File: src/rtl/mem_pkg.sv
// Shared types and constants for the two-requester DDR3 line arbiter.
package mem_pkg;

  typedef enum logic [1:0] {
    IDLE     = 2'd0,
    CMD      = 2'd1,
    WAIT_RSP = 2'd2,
    RESP     = 2'd3
  } mem_arb_state_e;

  localparam int NREQ       = 2;
  localparam int REQ_ICACHE = 0;
  localparam int REQ_DCACHE = 1;

  function automatic logic [NREQ-1:0] idx_to_onehot(input logic idx);
    return idx ? 2'b10 : 2'b01;
  endfunction

endpackage

File: src/rtl/rr_arb.sv
// Two-way round-robin picker; the last-grant pointer is owned by the caller.
module rr_arb
  import mem_pkg::*;
(
  input  logic [NREQ-1:0] req,
  input  logic            last,
  output logic [NREQ-1:0] gnt,
  output logic            gnt_idx
);

  always_comb begin
    gnt_idx = 1'b0;
    gnt     = '0;
    case (req)
      2'b01:   gnt_idx = 1'b0;
      2'b10:   gnt_idx = 1'b1;
      2'b11:   gnt_idx = ~last;  // contention: favour whoever was not served last
      default: gnt_idx = 1'b0;
    endcase
    if (|req) gnt = idx_to_onehot(gnt_idx);
  end

endmodule

File: src/rtl/mem_arbiter.sv
// Shares one memory command/response port between icache and dcache line requests,
// one transaction at a time, with round-robin grants and a response watchdog.
module mem_arbiter
  import mem_pkg::*;
#(
  parameter int ADDR_W  = 28,
  parameter int LINE_W  = 128,
  parameter int TIMEOUT = 1023
) (
  input  logic                   clk_core,
  input  logic                   reset_n,
  input  logic [NREQ-1:0]        rq_valid,
  output logic [NREQ-1:0]        rq_ready,
  input  logic [NREQ-1:0]        rq_write,
  input  logic [NREQ*ADDR_W-1:0] rq_addr,
  input  logic [NREQ*LINE_W-1:0] rq_wdata,
  output logic [NREQ-1:0]        rs_valid,
  output logic                   rs_err,
  output logic [LINE_W-1:0]      rs_rdata,
  output logic                   mem_cmd_valid,
  input  logic                   mem_cmd_ready,
  output logic                   mem_cmd_write,
  output logic [ADDR_W-1:0]      mem_cmd_addr,
  output logic [LINE_W-1:0]      mem_cmd_wdata,
  input  logic                   mem_rsp_valid,
  input  logic [LINE_W-1:0]      mem_rsp_rdata,
  output logic                   err_spurious
);

  localparam int              CNT_W       = (TIMEOUT < 1) ? 1 : $clog2(TIMEOUT + 1);
  localparam logic [CNT_W-1:0] TIMEOUT_CNT = CNT_W'(TIMEOUT);

  logic [ADDR_W-1:0] req_addr  [NREQ];
  logic [LINE_W-1:0] req_wdata [NREQ];

  for (genvar gi = 0; gi < NREQ; gi++) begin : g_unpack
    assign req_addr[gi]  = rq_addr[gi*ADDR_W +: ADDR_W];
    assign req_wdata[gi] = rq_wdata[gi*LINE_W +: LINE_W];
  end

  mem_arb_state_e    state_reg, state_next;
  logic              last_grant_reg;
  logic              owner_reg;
  logic              cmd_write_reg;
  logic [ADDR_W-1:0] cmd_addr_reg;
  logic [LINE_W-1:0] cmd_wdata_reg;
  logic [CNT_W-1:0]  cnt_reg;
  logic [LINE_W-1:0] rs_rdata_reg;
  logic              rs_err_reg;
  logic              err_spurious_reg;

  logic [NREQ-1:0]   gnt;
  logic              gnt_idx;
  logic              accept;
  logic              cmd_fire;
  logic              timed_out;

  rr_arb u_rr_arb (
    .req     (rq_valid),
    .last    (last_grant_reg),
    .gnt     (gnt),
    .gnt_idx (gnt_idx)
  );

  assign accept    = (state_reg == IDLE) && (|rq_valid);
  assign cmd_fire  = (state_reg == CMD) && mem_cmd_ready;
  assign timed_out = (cnt_reg == TIMEOUT_CNT);

  always_comb begin
    state_next    = state_reg;
    rq_ready      = '0;
    mem_cmd_valid = 1'b0;
    rs_valid      = '0;
    case (state_reg)
      IDLE: begin
        if (|rq_valid) begin
          // Keep the accept strobe quiet while reset is held, since nothing latches then.
          rq_ready   = reset_n ? gnt : '0;
          state_next = CMD;
        end
      end
      CMD: begin
        mem_cmd_valid = 1'b1;
        if (mem_cmd_ready) state_next = WAIT_RSP;
      end
      WAIT_RSP: begin
        if (mem_rsp_valid || timed_out) state_next = RESP;
      end
      RESP: begin
        rs_valid   = idx_to_onehot(owner_reg);
        state_next = IDLE;
      end
      default: state_next = IDLE;
    endcase
  end

  always_ff @(posedge clk_core or negedge reset_n) begin
    if (!reset_n) begin
      state_reg        <= IDLE;
      last_grant_reg   <= 1'b1;
      owner_reg        <= 1'b0;
      cmd_write_reg    <= 1'b0;
      cmd_addr_reg     <= '0;
      cmd_wdata_reg    <= '0;
      cnt_reg          <= '0;
      rs_rdata_reg     <= '0;
      rs_err_reg       <= 1'b0;
      err_spurious_reg <= 1'b0;
    end else begin
      state_reg <= state_next;

      if (accept) begin
        owner_reg      <= gnt_idx;
        last_grant_reg <= gnt_idx;
        cmd_write_reg  <= rq_write[gnt_idx];
        cmd_addr_reg   <= req_addr[gnt_idx];
        cmd_wdata_reg  <= req_wdata[gnt_idx];
      end

      if (cmd_fire) begin
        cnt_reg <= '0;
      end else if (state_reg == WAIT_RSP) begin
        cnt_reg <= cnt_reg + 1'b1;
      end

      // A response arriving on the expiry cycle still completes cleanly.
      if (state_reg == WAIT_RSP) begin
        if (mem_rsp_valid) begin
          rs_rdata_reg <= mem_rsp_rdata;
          rs_err_reg   <= 1'b0;
        end else if (timed_out) begin
          rs_rdata_reg <= '0;
          rs_err_reg   <= 1'b1;
        end
      end

      if (mem_rsp_valid && (state_reg != WAIT_RSP)) err_spurious_reg <= 1'b1;
    end
  end

  assign mem_cmd_write = cmd_write_reg;
  assign mem_cmd_addr  = cmd_addr_reg;
  assign mem_cmd_wdata = cmd_wdata_reg;
  assign rs_rdata      = rs_rdata_reg;
  assign rs_err        = rs_err_reg;
  assign err_spurious  = err_spurious_reg;

endmodule

File: config.mk
export PLATFORM = ihp-sg13g2
export DESIGN_NAME = mem_arbiter
export DESIGN_NICKNAME = d
export VERILOG_FILES = /design/src/rtl/mem_pkg.sv /design/src/rtl/rr_arb.sv /design/src/rtl/mem_arbiter.sv
export SDC_FILE = /design/constraint.sdc
export NUM_CORES = 1
export LEC_CHECK = 0
export BUFFER_PORTS_ARGS = -buffer_cell sg13g2_buf_4
export CAP_MARGIN = 20
export CORE_MARGIN = 20
export CORE_UTILIZATION = 40
export CTS_BUF_LIST = sg13g2_buf_4
export CTS_CLUSTER_SIZE = 8
export DETAILED_ROUTE_END_ITERATION = 8
export GPL_TIMING_DRIVEN = 0
export PLACE_DENSITY = 0.72
export RECOVER_POWER = 50
export SYNTH_ARGS = -nofsm -noshare
export SYNTH_HDL_FRONTEND = slang
export SYNTH_SLANG_ARGS = --single-unit
File: constraint.sdc
create_clock -name clk_core -period 1.3 [get_ports clk_core]
set_input_delay 0 -clock clk_core [delete_from_list [all_inputs] [get_ports clk_core]]
set_output_delay 0 -clock clk_core [all_outputs]
set_load 0.02 [all_outputs]
==> results of run 1 <==
-- cells in the final DEF, fill, tap and decap left out --
cell and count:
buf_16 60, o21ai_1 291, nor2_1 2, and3_1 3, buf_1 394, nor3_1 3
dlygate4sd3_1 455, dfrbpq_1 297, dfrbpq_2 4, buf_4 688, buf_8 72, inv_1 161
nand4_1 317, or3_1 3, or2_1 1, a21o_1 3, nor3_2 1, nor2_2 1
and2_1 6, inv_2 2, nor2b_2 1, nand2_1 138, a22oi_1 4, buf_2 103
mux2_1 131, nor4_1 3, nor2b_1 2, a21oi_1 2, or4_1 4, nand3_1 160
nand2b_1 131, nand3b_1 3
-- worst min-delay path by stage --
stage	slack (ns)	start	end
2_1_floorplan	0.08	mem_cmd_ready	cnt_reg[2]$_DFFE_PN0P_
3_3_place_gp	0.16	mem_cmd_ready	cnt_reg[2]$_DFFE_PN0P_
3_5_place_dp	0.17	mem_cmd_ready	cnt_reg[2]$_DFFE_PN0P_
4_1_cts	0.03	mem_rsp_valid	rs_rdata[52]$_DFFE_PN0P_
5_1_grt	0.02	mem_rsp_valid	rs_rdata[52]$_DFFE_PN0P_
6_report	0.06	mem_rsp_valid	rs_rdata[52]$_DFFE_PN0P_
-- cells by family (layout without fill, tap and decap cells) --
group	Yosys count	in the layout	synth area share (%)
flip-flops	301	301	47.5
multiplexers	131	131	7.66
buffers and inverters	346	1935	12.0
AND/OR/NAND/NOR	779	779	24.0
AO/OA/AOI/OAI	300	300	8.83
-- worst max-delay path: stages --
cell and delay [ns]:
dlygate4sd3_1 0.40, buf_8 0.12, buf_2 0.13, buf_1 0.31, buf_1 0.20, buf_1 0.23, nand4_1 0.22, nand3_1 0.16
-- through the flow --
step	hold slack, ns	setup WS (ns)	TNS [ns]	power [mW]
floorplan	0.0790	0.331	0	28.8
global placement	0.163	-1.14	-276.36	37.1
detailed placement	0.167	-0.936	-142.61	38.2
CTS	0.0306	-0.208	-6.10	46.5
global route	0.0176	-0.192	-4.51	50.2
finish	0.0635	-0.142	-1.83	48.7
-- cell type report --
class | count | share of cell area [%]
plain buffers | 209 | 6.45
clock buffers | 81 | 2.18
clock inverters | 29 | 0.300
inverters | 134 | 1.35
multi-input cells | 1210 | 23.4
flip-flops and latches | 301 | 27.4
repair buffers | 1482 | 39.0
-- what timing repair did --
item / in CTS / in global routing
pin swaps: 185 / 92
gates resized for setup: 177 / 130
endpoints found under the setup margin: 293 / 275
hold buffers: 455 / 0
setup buffers: 47 / 17
endpoints found under the hold margin: 288 / 0
-- per-layer routing --
layer | vias to the layer above | wire length [um] | share of wire [%]
Metal1 | 10000 | - | -
Metal2 | 11400 | 66900 | 45
Metal3 | 2190 | 59900 | 40
Metal4 | 191 | 21100 | 14
Metal5 | - | 1390 | 0.93
-- power by group --
| part | total [mW] | internal [mW] | switching [mW] |
|---|---|---|---|
| clock network | 5.14 | 2.36 | 2.78 |
| registers | 19.4 | 17.5 | 1.94 |
| logic | 24.2 | 12.0 | 12.1 |
| total | 48.7 | 31.9 | 16.9 |
==> implementation parameters, run 1 <==
Parameter                              Value

Global routing
  GRT busiest layer ... Metal2
  Metal2 Use GR ... 41.6%
  Global-route total usage across every layer ... between 15 and 20%
  Wire length of the first global-routing pass ... 198 mm
  Antenna violations before repair ... 0
  Metal4 GRT Util ... approximately 4.1%
  GR Metal3 Demand/Resource ... 25.8%
  Largest net degree at the start of global routing ... 17
  Final global-route overflow total ... 0
  Number of global-route vias before repair ... 22800

Logic synthesis
  Number of warnings printed during yosys synthesis ... 1
  Syn Std Cell Area ... 0.0310 sq mm
  Largest area contributor in the netlist ... dfrbpq_1
  Synth cell types ... 29
  Synth Flop Type ... dfrbpq_1
  Flops & latches, synth ... 301
  Top-area cell type share of the netlist area ... 47.5%
  Post-Synthesis Cells ... 1857
  Most used standard cell by instance count after synthesis ... nand4_1
  Register area share after synthesis ... 47.5%
  Syn Nets ... 2305
  Post-synthesis average cell area ... 16.7 sq um
  Top cell types by occurrence after synthesis ... nand4_1, dfrbpq_1, o21ai_1, nand3_1, nand2_1
  Largest cells by area after synthesis ... dfrbpq_1, nand4_1, o21ai_1

Drt
  Vias post-DR ... 23800
  Wire length after detailed routing ... 149 mm
  Remaining antenna violation count after routing ... 0
  Avg Vias per Cell ... roughly 6.9
  DRC violations left ... 0
  First-pass iteration count of the detailed router ... 7
  Iteration-0 DRC count of the detailed router ... 2564
  Average wire per cell in the routed design ... 43.3 um

STA
  Unrepaired setup endpoints after global routing ... yes
  Final Hold Viols ... 0
  Max_slew headroom ... between 80% and 90%
  Final setup viols ... 34
  Highest attainable clock frequency ... 0.694 GHz
  Pins over their fanout limit ... 1
  Final period demand of the worst path ... 1.44 ns
  Worst setup slack after layout ... -0.142 ns
  Clock skew ... about 0.030 ns
  Number of pins with negative max-slew slack in the final report ... 0
  Post-route clock period utilization ... 111%
  Least-Margin Pin Slew ... between 0.3 and 0.4 ns

Min path
  Class of the most critical hold timing path ... primary input to flop
  Hold Path Stages ... 6

Power
  Max VDD drop ... 0.0168 V
  Cell area power density ... 905 mW/mm^2
  Static Leak ... 2040 nW

Flow run
  Max Cap Violations ... 0

Setup path
  Endpoint kind of the worst setup timing path ... flop
  Type of the setup path with the least slack ... primary input to flop
  FF-to-FF path depth ... 11
  Kind of start point of the critical path ... primary input
  Worst r2r dst ... mem_cmd_wdata[8]$_DFFE_PN0P_
  Startpoint of the worst setup timing path ... rq_valid[1]
  Worst reg2reg startpoint ... state_reg[0]$_DFFE_PN0P_
  CP Max Fanout ... 8
  CP required ... 1.63 ns
  CP Data Arrival Time ... 1.77 ns
  Critical path destination ... mem_cmd_wdata[11]$_DFFE_PN0P_
  Setup slack on the worst flop-to-flop path ... -0.13 ns

Floorplanning
  Horiz. Die Dim ... 319 um
  Floorplan die area ... slightly above 0.1 sq mm
  Effective utilization at floorplan ... around two fifths
  Top-Level Pins ... 740
  Std-Cell Core Area ... 0.0756 sq mm
  Row count ... 72
  Die Height ... 319 um
  Num tapcells ... 0

Cells and area
  Fraction of layout instances using a drive strength above 1 ... a little over a quarter
  Fin area ... 0.0539 sq mm
  Post-layout utilization of the core ... a little over 70%
  Footprint of the multi-input gates ... ~0.013 sq mm
  Post-layout net count ... 3861
  Number of fillers in the final layout ... 3023
  Area of all sequential standard cells ... 0.0148 sq mm
  Synthesis-to-layout area growth ... 73.5%
  Final antenna diode count ... 0
  Post-route insts no fill ... 3446

Clock tree
  Number of sinks driven by the clock tree ... 301
  Cell chosen for the clock root ... buf_4
  Depth of the CTS H-tree ... 4
  Number of buffers created by CTS ... 75
  Clock-pin transition on the worst setup and hold timing paths ... 0.05 ns
  Maximum count of clock buffers along a single path ... 3
  Clock tree from TritonCTS ... done
  Insertion delay to the later sink of the worst-skew pair ... 0.47 ns

Outcome
  Violations in the final reports ... max-fanout violations, negative setup slack
  Run status ... finished with violations

Place
  Number of buffers inserted by port buffering ... ~740
  Cell count after placement ... 2842
  DP HPWL ... 98.2 mm
  Placement-stage cell area ... 0.0435 sq mm
  Gpl congestion ... between 0.6 and 0.7
(Power assumes the default switching activity.)
==> run 2, diff against run 1 <==
--- a/config.mk
+++ b/config.mk
@@ -7,6 +7,7 @@
 export LEC_CHECK = 0
 export BUFFER_PORTS_ARGS = -buffer_cell sg13g2_buf_4
 export CAP_MARGIN = 20
+export CORE_ASPECT_RATIO = 2
 export CORE_MARGIN = 20
 export CORE_UTILIZATION = 40
 export CTS_BUF_LIST = sg13g2_buf_4
==> constraint.sdc (replaced) <==
create_clock -name clk_core -period 1.3 [get_ports clk_core]
set_input_delay 0.13 -clock clk_core [delete_from_list [all_inputs] [get_ports clk_core]]
set_output_delay 0.13 -clock clk_core [all_outputs]
set_load 0.02 [all_outputs]
==> run 2 against run 1 <==
  * The flow finishes with violations (negative setup slack)
  * Highest routed layer unchanged
  * Wire length fell by 2.6%
  * Core utilization fell by 1.1 points
  * Largest power group unchanged
  * Clock power fell by 12%
  * Clock skew fell by 0.0064 ns
  * Largest cell class unchanged
==> implementation parameters, run 2 (same netlist as run 1, synthesis figures left out) <==
Parameter                              Value

Setup path
  Cell family contributing the most delay on the critical path ... buffers and inverters
  Top cell by count, worst path ... buf_16
  Worst r2r dst ... mem_cmd_wdata[93]$_DFFE_PN0P_
  CP Data Arrival Time ... approximately 1.9 ns
  Cell-by-cell listing of the critical path ... buf_8 > buf_4 > buf_8 > buf_16 > or2_1 > buf_8 > buf_8 > buf_16 > buf_16 > buf_16 > buf_16 > o21ai_1 > nand3_1
  Count of buffer and inverter cells on the critical path ... 10
  FF-to-FF path depth ... 13
  Setup slack on the worst flop-to-flop path ... -0.32 ns
  Type of the setup path with the least slack ... flop to flop
  Critical path destination ... mem_cmd_wdata[93]$_DFFE_PN0P_
  Cell with the largest stage delay on the worst path ... dfrbpq_2
  Worst reg2reg startpoint ... state_reg[0]$_DFFE_PN0P_
  Startpoint of the worst setup timing path ... state_reg[0]$_DFFE_PN0P_
  Endpoint kind of the worst setup timing path ... flop
  CP Max Fanout ... 8
  Delay of the slowest cell on the worst path ... 0.20 ns
  WP depth ... 13
  CP required ... 1.61 ns
  Kind of start point of the critical path ... flop

Drt
  Wire length after detailed routing ... around 150 mm
  Remaining antenna violation count after routing ... 0
  DRC violations left ... 0
  Avg Vias per Cell ... 6.91
  Vias post-DR ... between 20000 and 25000
  Iteration-0 DRC count of the detailed router ... 2337
  First-pass iteration count of the detailed router ... 5
  Average wire per cell in the routed design ... 42.5 um

STA
  Pins over their fanout limit ... 0
  Hold Slack ... 0.0805 ns
  Clock skew ... 0.0233 ns
  Max_slew headroom ... between 80% and 90%
  Highest attainable clock frequency ... 0.617 GHz
  Post-route clock period utilization ... 125%
  Worst setup slack after layout ... -0.320 ns
  Number of pins with negative max-slew slack in the final report ... 0
  Final Hold Viols ... 0
  Final period demand of the worst path ... 1.62 ns
  Unrepaired setup endpoints after global routing ... yes
  Least-Margin Pin Slew ... 0.339 ns
  Final setup viols ... 201

Global routing
  Antenna violations before repair ... 1
  Wire length of the first global-routing pass ... 196 mm
  Largest net degree at the start of global routing ... 9
  Final global-route overflow total ... 0
  Number of global-route vias before repair ... around 23000
  Global-route total usage across every layer ... 17.3%

Cells and area
  Post-route insts no fill ... 3424
  Most common cell after layout, fill and taps aside ... buf_4
  Final antenna diode count ... 0
  Fraction of layout instances using a drive strength above 1 ... 31.4%
  Synthesis-to-layout area growth ... 73.0%
  Post-layout net count ... roughly 3800
  Number of fillers in the final layout ... 3001
  Post-layout utilization of the core ... 70.1%
  Commonest non-fill, non-tap cells in the layout ... buf_4, dlygate4sd3_1, nand4_1, dfrbpq_1, o21ai_1

Power
  Fraction of power spent switching nets ... 34.4%
  Static Leak ... 2120 nW
  Int Power ... slightly above 30 mW
  Max VDD drop ... 0.0141 V
  Share of power burned in the clock network ... 9.5%
  Switching power ... 16.3 mW
  Portion of total power attributed to sequential cells ... between 40% and 50%
  Part of the total power dissipated in combinational logic ... 49.5%
  Cell area power density ... roughly 900 mW/mm^2

Clock tree
  Depth of the CTS H-tree ... 3
  Clock tree from TritonCTS ... done
  Insertion delay to the later sink of the worst-skew pair ... about 0.46 ns
  Number of sinks driven by the clock tree ... 301
  Cell chosen for the clock root ... buf_4
  Clock-pin transition on the worst setup and hold timing paths ... 0.06 ns
  Number of buffers created by CTS ... 59
  Maximum count of clock buffers along a single path ... 3

Outcome
  Run status ... finished with violations
  Violations in the final reports ... negative setup slack

Floorplanning
  Std-Cell Core Area ... 0.0766 sq mm
  Effective utilization at floorplan ... 40.5%
  Num tapcells ... 0
  Floorplan die area ... 0.103 sq mm
  Die Height ... 434 um
  Row count ... 103
  Top-Level Pins ... 740
  Horiz. Die Dim ... 237 um

Flow run
  Max Cap Violations ... 0

Min path
  Class of the most critical hold timing path ... primary input to flop

Place
  DP HPWL ... 99.7 mm
  Cell count after placement ... about 2800
  Gpl congestion ... 0.671
  Number of buffers inserted by port buffering ... 736
[run 2: cell count changes in the layout (fill, tap and decap cells not counted), sizes merged]
cell / delta
buf: -17
dlygate4sd3: -7
inv: +2
[run 2: through the flow]
stage               power (mW)  setup slack [ns]  cell area, sq um  TNS, ns
global route              48.9            -0.387             53700   -34.38
floorplan                 28.8             0.331             31000        0
global placement          37.0             -1.22             41700  -306.27
CTS                       44.4            -0.356             52800   -23.83
detailed placement        38.3            -0.998             43500  -142.41
finish                    47.5            -0.320             53700   -18.23
[run 2: worst min path at each step]
stage | slack [ns] | endpoint | depth (start not counted) | from
after global routing | 0.02 | mem_cmd_wdata[5]$_DFFE_PN0P_ | 5 | rq_valid[1]
final | 0.08 | mem_cmd_addr[22]$_DFFE_PN0P_ | 5 | rq_valid[1]
after global placement | 0.28 | rs_err$_DFFE_PN0P_ | 2 | rs_err$_DFFE_PN0P_
after detailed placement | 0.28 | err_spurious$_DFFE_PN0P_ | 1 | err_spurious$_DFFE_PN0P_
after CTS | 0.008 | state_reg[0]$_DFFE_PN0P_ | 4 | rq_valid[1]
after floorplan | 0.21 | cnt_reg[2]$_DFFE_PN0P_ | 1 | mem_cmd_ready
[run 2: cell type report]
class	instances	area, sq um	area share [%]
Clock inverter	31	191	0.355
Multi-Input combinational cell	1210	12600	23.4
Timing Repair Buffer	1472	21300	39.6
Inverter	134	729	1.36
Sequential cell	301	14800	27.5
Buffer	211	3220	5.99
Clock buffer	65	943	1.76
[run 2: what timing repair did]
item | CTS | global route
hold endpoints to repair | 288 | 1
resized for setup | 119 | 117
setup endpoints to repair | 290 | 252
setup buffers | 28 | 17
pin swaps | 8 | 66
hold buffers | 446 | 2
[run 2: worst min-delay path, stage by stage]
cell and delay, ns:
buf_8 0.07, buf_2 0.09, buf_1 0.09, nand4_1 0.04, nand3_1 0.07
[run 2: power by group through the flow]
| stage | sequential (mW) | clock [mW] | combinational, mW |
|---|---|---|---|
| floorplan | 20.9 | 0 | 7.86 |
| global placement | 19.2 | 0 | 17.8 |
| detailed placement | 19.3 | 0 | 19.0 |
| CTS | 19.2 | 4.35 | 20.9 |
| global route | 19.7 | 4.80 | 24.4 |
| finish | 19.5 | 4.51 | 23.5 |
[run 2: per-layer routing]
| metal | wire length (um) | vias to the layer above | GRT usage (%) |
|---|---|---|---|
| Metal5 | 1470 | - | 0.297 |
| Metal4 | 18500 | 151 | 3.53 |
| Metal3 | 63400 | 2197 | 26.9 |
| Metal2 | 62200 | 11300 | 39.9 |
| Metal1 | - | 9983 | - |
